--- config.mk ---
export PLATFORM = asap7
export DESIGN_NAME = instruction_fetch_unit
export DESIGN_NICKNAME = d
export VERILOG_FILES = /design/src/rtl/instruction_fetch_unit.sv
export SDC_FILE = /design/constraint.sdc
export NUM_CORES = 1
export LEC_CHECK = 0
export ABC_AREA = 1
export ABC_CLOCK_PERIOD_IN_PS = 440
export BUFFER_PORTS_ARGS = -buffer_cell BUFx3_ASAP7_75t_R
export CAP_MARGIN = 5
export CORE_MARGIN = 3
export CORE_UTILIZATION = 40
export CORNER = BC
export CTS_CLUSTER_DIAMETER = 15
export DETAILED_ROUTE_END_ITERATION = 6
export SETUP_SLACK_MARGIN = 5.0
export SLEW_MARGIN = 15
export SYNTH_ARGS = -nofsm -noshare
export SYNTH_HDL_FRONTEND = slang
export SYNTH_SLANG_ARGS = --single-unit
export TNS_END_PERCENT = 20
--- constraint.sdc ---
# times in ps, capacitances in fF
create_clock -name Clk -period 440 [get_ports Clk]
set_clock_uncertainty 5 [all_clocks]
set_input_delay 44 -clock Clk [delete_from_list [all_inputs] [get_ports Clk]]
set_output_delay 44 -clock Clk [all_outputs]
set_load 2 [all_outputs]
--- src/rtl/instruction_fetch_unit.sv ---
// Fetch stage: PC, redirect/stall/flush, IF/ID latch, sticky illegal-fetch fault.
// Define FETCH_PERF_COUNT_EN to add the FetchCount/RedirectCount outputs.
module instruction_fetch_unit #(
    parameter logic [31:0] RESET_PC   = 32'h0000_0000,
    parameter int unsigned IMEM_WORDS = 1024,
    parameter logic [31:0] NOP_WORD   = 32'h0000_0000
) (
    input  logic        Clk,
    input  logic        Reset,
    input  logic        Stall,
    input  logic        Flush,
    input  logic        RedirectValid,
    input  logic [31:0] RedirectTarget,
    output logic [31:0] Address,
    input  logic [31:0] Instruction,
    output logic [31:0] IfId_Instruction,
    output logic [31:0] IfId_PCPlus4,
    output logic        IfId_Valid,
    output logic        Running,
    output logic        Fault
`ifdef FETCH_PERF_COUNT_EN
    ,
    output logic [31:0] FetchCount,
    output logic [31:0] RedirectCount
`endif
);

    typedef enum logic [1:0] {
        IDLE,
        RUN,
        FAULT
    } state_t;

    state_t      state;
    logic [31:0] pc;
    logic [31:0] pc_plus4;
    logic        legal;

    assign pc_plus4 = pc + 32'd4;
    assign legal    = (pc[1:0] == 2'b00) && ({2'b00, pc[31:2]} < IMEM_WORDS);

    assign Address = pc;
    assign Running = (state == RUN);
    assign Fault   = (state == FAULT);

    always_ff @(posedge Clk or negedge Reset) begin
        if (!Reset) begin
            state            <= IDLE;
            pc               <= RESET_PC;
            IfId_Instruction <= NOP_WORD;
            IfId_PCPlus4     <= 32'd0;
            IfId_Valid       <= 1'b0;
`ifdef FETCH_PERF_COUNT_EN
            FetchCount       <= 32'd0;
            RedirectCount    <= 32'd0;
`endif
        end else begin
            unique case (state)
                IDLE: begin
                    state <= legal ? RUN : FAULT;
                end
                RUN: begin
`ifdef FETCH_PERF_COUNT_EN
                    if (RedirectValid)
                        RedirectCount <= RedirectCount + 32'd1;
`endif
                    // Legality of the current PC outranks every control input.
                    if (!legal) begin
                        state            <= FAULT;
                        IfId_Instruction <= NOP_WORD;
                        IfId_Valid       <= 1'b0;
                    end else if (RedirectValid) begin
                        pc               <= RedirectTarget;
                        IfId_Instruction <= NOP_WORD;
                        IfId_Valid       <= 1'b0;
                    end else if (Stall && Flush) begin
                        IfId_Instruction <= NOP_WORD;
                        IfId_Valid       <= 1'b0;
                    end else if (Stall) begin
                        pc <= pc;
                    end else if (Flush) begin
                        pc               <= pc_plus4;
                        IfId_Instruction <= NOP_WORD;
                        IfId_Valid       <= 1'b0;
                    end else begin
                        pc               <= pc_plus4;
                        IfId_Instruction <= Instruction;
                        IfId_PCPlus4     <= pc_plus4;
                        IfId_Valid       <= 1'b1;
`ifdef FETCH_PERF_COUNT_EN
                        FetchCount       <= FetchCount + 32'd1;
`endif
                    end
                end
                FAULT: begin
                    state <= FAULT;
                end
                default: begin
                    state <= FAULT;
                end
            endcase
        end
    end

endmodule

==> results of run 1 <==
kinds of logic (layout without fill, tap and decap cells):
kind of cell    Yosys count  count (layout)  synth area share (%)
simple gates            198             198                  23.7
flops                    99              99                  42.9
other cells               1              99                0.0501
buf+inv                 193             379                  12.7
xor+xnor                 14              14                  2.57
compound gates          130             130                  18.1
flip-flops by register name, summed over array words and instances, names as in the netlist:
signal            count
Address              32
IfId_Instruction     32
IfId_PCPlus4         32
IfId_Valid            1
state                 2
power breakdown:
part           internal (mW)  switching, mW
clock                 0.0731          0.133
combinational         0.0465         0.0525
sequential             0.240        0.00618
area by class of cell:
class,count,area [µm²]
tie cells,99,4.33
well taps,106,3.09
flip-flops and latches,99,37.5
repair buffers,210,18.4
multi-input cells,342,38.7
fillers,1134,99.9
clock inverters,6,1.11
clock buffers,10,1.09
inverters,153,6.78
cell usage in the layout (no fill, tap or decap), types with 6 or more instances in the layout:
cell type,Yosys,layout
AND4x1,9,9
BUFx3,7,170
AND2x4,10,10
TIEHIx1,1,99
AND3x1,6,6
NAND2x1,39,39
BUFx4,0,9
NOR2x2,9,9
NOR3x1,6,6
NAND3x1,13,13
XOR2x2,14,14
OAI22x1,32,32
NAND2x2,13,13
AOI21x1,31,31
OA21x2,14,14
NOR2x1,40,40
AND2x2,42,42
INVx1,148,148
OR2x2,10,10
OAI21x1,49,49
DFFASRHQNx1,99,99
BUFx2,14,37
routing by layer:
layer / track usage [%] / vias up
M1: - / 2379
M2: 13.7 / 3368
M3: 11.5 / 337
M4: 3.64 / 90
M5: 2.31 / 2
M6: 0 / 0
M7: 0 / -
per-stage QoR:
stage | hold WS [ps] | cell area, µm² | cells
after detailed placement | 32.5 | 106 | 972
after global placement | 32.3 | 105 | 970
after CTS | 5.74 | 111 | 1025
after floorplan | 22.1 | 91.7 | 733
after global routing | 3.77 | 111 | 1025
final | 7.39 | 111 | 1025
path summary, 6_finish.rpt:
check                                          start              endpoint  cells past startpoint
max in group asynchronous                      Reset            Address[6]                      5
worst min-delay path                 Instruction[27]  IfId_Instruction[27]                      4
min in group asynchronous                      Reset  IfId_Instruction[31]                      3
worst min register to register  IfId_Instruction[22]  IfId_Instruction[22]                      1
worst max register to register           Address[28]      IfId_PCPlus4[25]                      9
worst max-delay path                     Address[28]      IfId_PCPlus4[25]                      9
critical path: stages (launching register included):
cell	delay [ps]
DFFASRHQNx1	71
NAND2x2	21
NOR2x2	13
NAND2x2	11
NOR2x2	9
NAND2x2	12
NOR2x2	12
NAND2x2	51
BUFx6f	41
AND2x4	18
==> results.sh, run 1 <==
export IMPL_seq_area_frac_synth_pct=42.9
export IMPL_wl_m3_um=992
export IMPL_cts_tree="done"
export IMPL_ys_flop_type="DFFASRHQNx1"
export IMPL_clk_path_buf_depth=2
export IMPL_start_util_pct=41.4
export IMPL_final_min_clock_period_ps=294
export IMPL_ff2ff_setup_slack_ps=146
export IMPL_path_class="flop to flop"
export IMPL_die_area_um2=432
export IMPL_drive_above_1_share_pct=37.3
export IMPL_place_hpwl_um=1850
export IMPL_grtUsageTotal_pct=6.32
export IMPL_finalCritPeriodShare_pct=66.9
export IMPL_fp_dieW_um=20.8
export IMPL_vias_per_cell=6.03
export IMPL_slew_viol_final=0
export IMPL_cts_hold_buffers=37
export IMPL_clock_sinks=99
export IMPL_antennaDiodeCount=0
export IMPL_arrival_ps=327
export IMPL_finalPower_mw=0.551
export IMPL_m4_length_um=302
export IMPL_wirelength_um=2280
export IMPL_path_max_fanout=36
export IMPL_grt_pass1_vias=5893
export IMPL_insertion_delay_ps=51
export IMPL_maxCapViolCount=0
export IMPL_core_um2=211
export IMPL_cts_setup_buffers=0
export IMPL_wirelength_m2_um=870
export IMPL_grt_pass1_wl_um=3450
export IMPL_p_leak_nw=63.4
export IMPL_dp_slack_ps=152
export IMPL_worstMarginPinSlew_ps=137
export IMPL_status="finished clean"
export IMPL_ios=168
export IMPL_syn_inst=635
export IMPL_avgSynthCellArea_um2=0.138
export IMPL_tns_ps=0
export IMPL_cts_root_buf="BUFx4"
export IMPL_rows=53
export IMPL_ys_ff_latch=99
export IMPL_layout_nets=983
export IMPL_setup_viol=0
export IMPL_dr_total_vias=6176
export IMPL_ys_types=27
export IMPL_synth_async_sr_flop_share_pct=100
export IMPL_grt_ovfl_total=0
export IMPL_worst_slack_ps=146
export IMPL_cts_made_buffers=9
export IMPL_cp_start_kind="flop"
export IMPL_final_util_pct=52.6
export IMPL_post_synth_top_count_cell="INVx1"
export IMPL_grt_max_degree=49
export IMPL_crit_path_end_kind="flop"
export IMPL_ir_worst_vdd_uv=1900
export IMPL_ant_nets=0
export IMPL_powerDensity_mw_per_mm2=4960
export IMPL_fmax_mhz=3400
export IMPL_rsz0062_at_grt="no"
export IMPL_hp_class="primary input to flop"
export IMPL_wl_per_cell_um=2.23
export IMPL_maxSlewHeadroom_pct=57.3
export IMPL_hold_violations=0
export IMPL_synth_top_area_share_pct=42.9
export IMPL_htree_levels=3
export IMPL_die_h_um=20.8
export IMPL_synth_top_area_cell="DFFASRHQNx1"
export IMPL_drc=0
export IMPL_yosys_top_cells_area="DFFASRHQNx1, INVx1, OAI21x1, OAI22x1, AND2x2"
export IMPL_first_iter_violations=76
export IMPL_gp_congestion=0.536
export IMPL_portBuffers=167
export IMPL_clkSlewWorstSetupHoldPaths_ps=24
export IMPL_first_pass_iters=2
export IMPL_syn2layout_area_growth_pct=27.0
export IMPL_ctsResizeCount=0
export IMPL_synth_area_um2=87.4
export IMPL_synth_warnings=1
export IMPL_required_ps=473
export IMPL_synth_common_cells="INVx1, DFFASRHQNx1, OAI21x1"
Power figures use the tool's default switching activity.
==> inputs of run 2 (changes only) <==
ABC_CLOCK_PERIOD_IN_PS = 300   (was 440)
clock period = 300 ps   (was 440 ps; I/O delays follow)
==> run 2 against run 1 <==
  * The run now ends with negative hold slack unresolved
  * Clock-buffer cell count did not move
  * First-iteration DRC count rose by 64%
  * Final cell count rose by 6.2%
  * Largest cell class unchanged
  * Sequential share of layout area fell by 1.3 points
  * Setup slack got worse by 97 ps
==> results.sh, run 2 (synthesis gave the netlist of run 1 again) <==
export IMPL_fp_dieW_um=20.8
export IMPL_cts_tree="done"
export IMPL_dp_cells=982
export IMPL_failed_checks="negative hold slack"
export IMPL_grt_pass1_vias=6188
export IMPL_syn2layout_area_growth_pct=32.3
export IMPL_p_leak_nw=66.8
export IMPL_ant_nets=0
export IMPL_drive_above_1_share_pct=41.4
export IMPL_gp_congestion=0.544
export IMPL_setup_viol=0
export IMPL_grt_max_degree=73
export IMPL_final_cell_mix="BUFx3, INVx1, DFFASRHQNx1, TIEHIx1, BUFx2"
export IMPL_wirelength_um=2350
export IMPL_htree_levels=3
export IMPL_status="complete, but fails checks"
export IMPL_first_pass_iters=4
export IMPL_worstMarginPinSlew_ps=214
export IMPL_start_util_pct=41.4
export IMPL_fmax_mhz=3980
export IMPL_slew_viol_final=0
export IMPL_finalCritPeriodShare_pct=83.7
export IMPL_clkSlewWorstSetupHoldPaths_ps=24
export IMPL_tns_ps=0
export IMPL_cts_made_buffers=9
export IMPL_maxCapViolCount=0
export IMPL_wl_per_cell_um=2.16
export IMPL_powerDensity_mw_per_mm2=7090
export IMPL_maxSlewHeadroom_pct=33.1
export IMPL_antennaDiodeCount=0
export IMPL_required_ps=332
export IMPL_insertion_delay_ps=51
export IMPL_rsz0062_at_grt="no"
export IMPL_portBuffers=167
export IMPL_place_hpwl_um=1880
export IMPL_ios=168
export IMPL_grt_ovfl_total=0
export IMPL_clk_path_buf_depth=2
export IMPL_first_iter_violations=125
export IMPL_hold_ws_ps=-2.64
export IMPL_hp_class="primary input to async pin"
export IMPL_ctsResizeCount=0
export IMPL_grt_pass1_wl_um=3560
export IMPL_vias_per_cell=5.90
export IMPL_hold_violations=3
export IMPL_crit_path_end_kind="flop"
export IMPL_final_min_clock_period_ps=251
export IMPL_path_class="flop to flop"
export IMPL_layout_nets=1047
export IMPL_cp_start_kind="flop"
export IMPL_rows=53
export IMPL_layout_commonest_cell="BUFx3"
export IMPL_fillCellCount=1131
export IMPL_ff2ff_setup_slack_ps=49
export IMPL_cts_root_buf="BUFx4"
export IMPL_drc=0
export IMPL_final_cells=1089
export IMPL_grtUsageTotal_pct=6.51
export IMPL_ir_worst_vdd_uv=2640
export IMPL_final_util_pct=54.8
export IMPL_die_area_um2=432
export IMPL_dr_total_vias=6427
export IMPL_path_max_fanout=21
export IMPL_die_h_um=20.8
export IMPL_core_um2=211
export IMPL_arrival_ps=283
export IMPL_clock_sinks=99
==> run 2: cell types whose count changed in the layout (fill, tap and decap cells not counted) <==
cell and delta:
BUFx3 +8, BUFx16f -2, BUFx2 +54, BUFx6f +4
==> run 2: stage by stage <==
stage,power [mW],cell area [µm²],setup WS (ps),hold slack (ps)
2_1_floorplan,0.444,91.7,89.7,8.10
3_3_place_gp,0.504,107,55.1,32.3
3_5_place_dp,0.505,107,53.1,32.5
4_1_cts,0.827,116,49.4,0.817
5_1_grt,0.849,116,39.8,1.68
6_report,0.820,116,48.8,-2.64
==> run 2: path summary, 6_finish.rpt <==
check / startpoint / endpoint / depth (start not counted)
worst min-delay path: Reset / IfId_Instruction[30] / 2
max in group asynchronous: Reset / state[1] / 3
worst max-delay path: Address[13] / IfId_PCPlus4[12] / 9
worst max register to register: Address[13] / IfId_PCPlus4[12] / 9
min in group Clk: RedirectValid / Address[27] / 3
worst min register to register: IfId_Instruction[23] / IfId_Instruction[23] / 1
==> run 2: final cells by class <==
class | count | area, µm² | share of cell area (%)
Clock buffer | 10 | 1.09 | 0.946
Clock inverter | 6 | 1.11 | 0.959
Inverter | 153 | 6.78 | 5.87
Multi-Input combinational cell | 342 | 38.7 | 33.5
Sequential cell | 99 | 37.5 | 32.5
Tap cell | 106 | 3.09 | 2.67
Tie cell | 99 | 4.33 | 3.75
Timing Repair Buffer | 274 | 22.9 | 19.8
==> run 2: repair_timing <==
action                    CTS  global route
hold endpoints to repair   56             5
setup buffers               0             0
hold buffers               90             1
==> run 2: layer usage <==
metal | share of wire (%) | vias to the layer above | wire length [µm] | GRT usage [%]
M5 | 4.8 | 0 | 112 | 2.19
M6 | 0 | 0 | 0 | 0
M4 | 14 | 78 | 322 | 3.92
M2 | 37 | 3484 | 862 | 13.7
M1 | - | 2507 | - | -
M7 | 0 | - | 0 | 0
M3 | 45 | 358 | 1050 | 12.1
==> run 2: where the power goes <==
group	total, mW	switching (mW)	leakage [nW]	internal (mW)
clock network	0.300	0.193	1.39	0.107
registers	0.361	0.00916	11.2	0.352
logic	0.159	0.0812	54.3	0.0780
==> run 2: critical path, stage by stage (launching register included) <==
cell and delay [ps]:
DFFASRHQNx1 69, NAND2x2 18, NOR2x2 12, NAND2x2 11, NOR2x2 9, NAND2x2 13
NOR2x2 12, NAND2x2 30, BUFx6f 31, OA21x2 22
==> inputs of run 3 (changes only) <==
ABC_CLOCK_PERIOD_IN_PS = 210   (was 300)
PLACE_DENSITY = 0.66   (was not set)
clock period = 210 ps   (was 300 ps; I/O delays follow)
==> run 3 against run 2 <==
  * The flow finishes with violations (negative setup slack)
  * Maximum frequency is 18% higher
  * Register-to-register slack got worse by 51 ps
  * Global-route usage is 0.38 points higher
  * First-iteration DRC count shrank 2.4%
  * Wire length is 4.8% higher
  * Sequential power is 42% higher
  * Clock-buffer cell count shrank 1
  * Setup slack got worse by 51 ps
  * Clock power up 47%
  * Flip-flop and latch count unchanged
  * Hold slack improved by 8.7 ps
  * Critical path type unchanged
  * Largest cell class unchanged
==> results.sh, run 3 (synthesis gave the netlist of run 1 again) <==
export IMPL_status="complete, but fails checks"
export IMPL_failed_checks="negative setup slack"
export IMPL_layout_commonest_cell="BUFx3"
export IMPL_ios=168
export IMPL_grt_ovfl_total=0
export IMPL_fp_dieW_um=20.8
export IMPL_maxSlewHeadroom_pct=60.2
export IMPL_worstMarginPinSlew_ps=127
export IMPL_clkSlewWorstSetupHoldPaths_ps=27
export IMPL_finalPower_mw=1.22
export IMPL_dp_cells=1027
export IMPL_antennaDiodeCount=0
export IMPL_crit_path_end_kind="flop"
export IMPL_portBuffers=167
export IMPL_grtUsageTotal_pct=6.89
export IMPL_first_pass_iters=4
export IMPL_vias_per_cell=5.85
export IMPL_hp_class="primary input to flop"
export IMPL_finalCritPeriodShare_pct=101
export IMPL_die_area_um2=432
export IMPL_cpMaxStageDelayCell="DFFASRHQNx1"
export IMPL_required_ps=251
export IMPL_ir_worst_vdd_uv=3650
export IMPL_p_leak_nw=78.2
export IMPL_path_max_fanout=16
export IMPL_drc=0
export IMPL_maxCapViolCount=0
export IMPL_cp_start_kind="flop"
export IMPL_wirelength_um=2460
export IMPL_worst_slack_ps=-2.00
export IMPL_crit_family="simple AND/OR/NAND/NOR gates"
export IMPL_cts_made_buffers=9
export IMPL_gp_congestion=0.549
export IMPL_powerDensity_mw_per_mm2=9600
export IMPL_grt_max_degree=53
export IMPL_hold_start="Instruction[16]"
export IMPL_crit_start="Address[13]"
export IMPL_dr_total_vias=7046
export IMPL_rr_startpoint="Address[13]"
export IMPL_grt_pass1_wl_um=3740
export IMPL_insertion_delay_ps=52
export IMPL_path_class="flop to flop"
export IMPL_clk_path_buf_depth=2
export IMPL_wl_per_cell_um=2.04
export IMPL_rsz0062_at_grt="yes"
export IMPL_layout_nets=1163
export IMPL_path_buf_inv=2
export IMPL_clock_sinks=99
export IMPL_rows=53
export IMPL_setup_viol=20
export IMPL_syn2layout_area_growth_pct=45.3
export IMPL_tns_ps=-16.3
export IMPL_start_util_pct=41.4
export IMPL_final_cell_mix="BUFx3, BUFx2, INVx1"
export IMPL_core_um2=211
export IMPL_hold_violations=0
export IMPL_cts_tree="done"
export IMPL_drive_above_1_share_pct=48.3
export IMPL_place_hpwl_um=1880
export IMPL_worstPathCellList="BUFx3, NAND2x2, NOR2x2, NAND2x2, NOR2x2, NAND2x2, NOR2x2, NAND2x2, BUFx3, OAI22x1"
export IMPL_slowest_delay_ps=48
export IMPL_cts_root_buf="BUFx4"
export IMPL_arrival_ps=253
export IMPL_final_cells=1205
export IMPL_grt_pass1_vias=6580
export IMPL_fmax_mhz=4720
export IMPL_crit_top_cell="NAND2x2"
export IMPL_htree_levels=3
export IMPL_ant_nets=0
export IMPL_die_h_um=20.8
export IMPL_slew_viol_final=0
export IMPL_first_iter_violations=122
export IMPL_final_min_clock_period_ps=212
run 3: per-layer routing:
metal	global-route usage, %	wire length (µm)
M2	15.0	926
M3	12.9	1090
M4	3.76	336
M5	2.14	110
M6	0	0
M7	0	0
run 3: per-stage QoR:
stage	cell area (µm²)	setup WS, ps	hold slack [ps]	utilization, %
2_1_floorplan	91.8	2.89	-0.903	-
3_3_place_gp	111	-1.40	24.7	52.7
3_5_place_dp	111	-0.367	24.4	52.7
4_1_cts	127	-0.122	3.33	60.0
5_1_grt	127	-9.56	3.53	60.2
6_report	127	-2.00	6.02	60.2
run 3: report_power, final:
| part | internal [mW] | switching [mW] |
|---|---|---|
| clock | 0.141 | 0.300 |
| combinational | 0.137 | 0.126 |
| sequential | 0.502 | 0.0113 |
| total | 0.780 | 0.438 |
run 3: timing repair:
| action | in CTS | in global routing |
|---|---|---|
| setup buffers | 4 | 0 |
| pin swaps | 24 | 21 |
| endpoints found under the setup margin | 66 | 94 |
| resized for setup | 13 | 7 |
| hold buffers | 158 | 0 |
| endpoints found under the hold margin | 95 | 0 |
run 3: worst paths after layout:
path                                   endpoint  slack [ps]  cells past startpoint
max                        IfId_Instruction[29]          -2                     10
min                        IfId_Instruction[16]           6                      6
max reg2reg                IfId_Instruction[29]          -2                     10
min reg2reg                IfId_Instruction[23]          32                      1
max in group asynchronous           Address[14]         139                      5
min in group asynchronous      IfId_PCPlus4[29]          10                      5
run 3: worst reg2reg max path, stage by stage (launching register included):
cell	delay, ps
DFFASRHQNx1	48
BUFx3	19
NAND2x2	10
NOR2x2	10
NAND2x2	11
NOR2x2	9
NAND2x2	13
NOR2x2	12
NAND2x2	15
BUFx3	34
OAI22x1	21
run 3: area by class of cell:
cell class | count | area [µm²]
repair buffers | 390 | 32.9
clock inverters | 7 | 1.84
fillers | 1119 | 84.0
multi-input cells | 342 | 39.6
clock buffers | 9 | 0.919
well taps | 106 | 3.09
tie cells | 99 | 4.33
flip-flops and latches | 99 | 37.5
inverters | 153 | 6.79
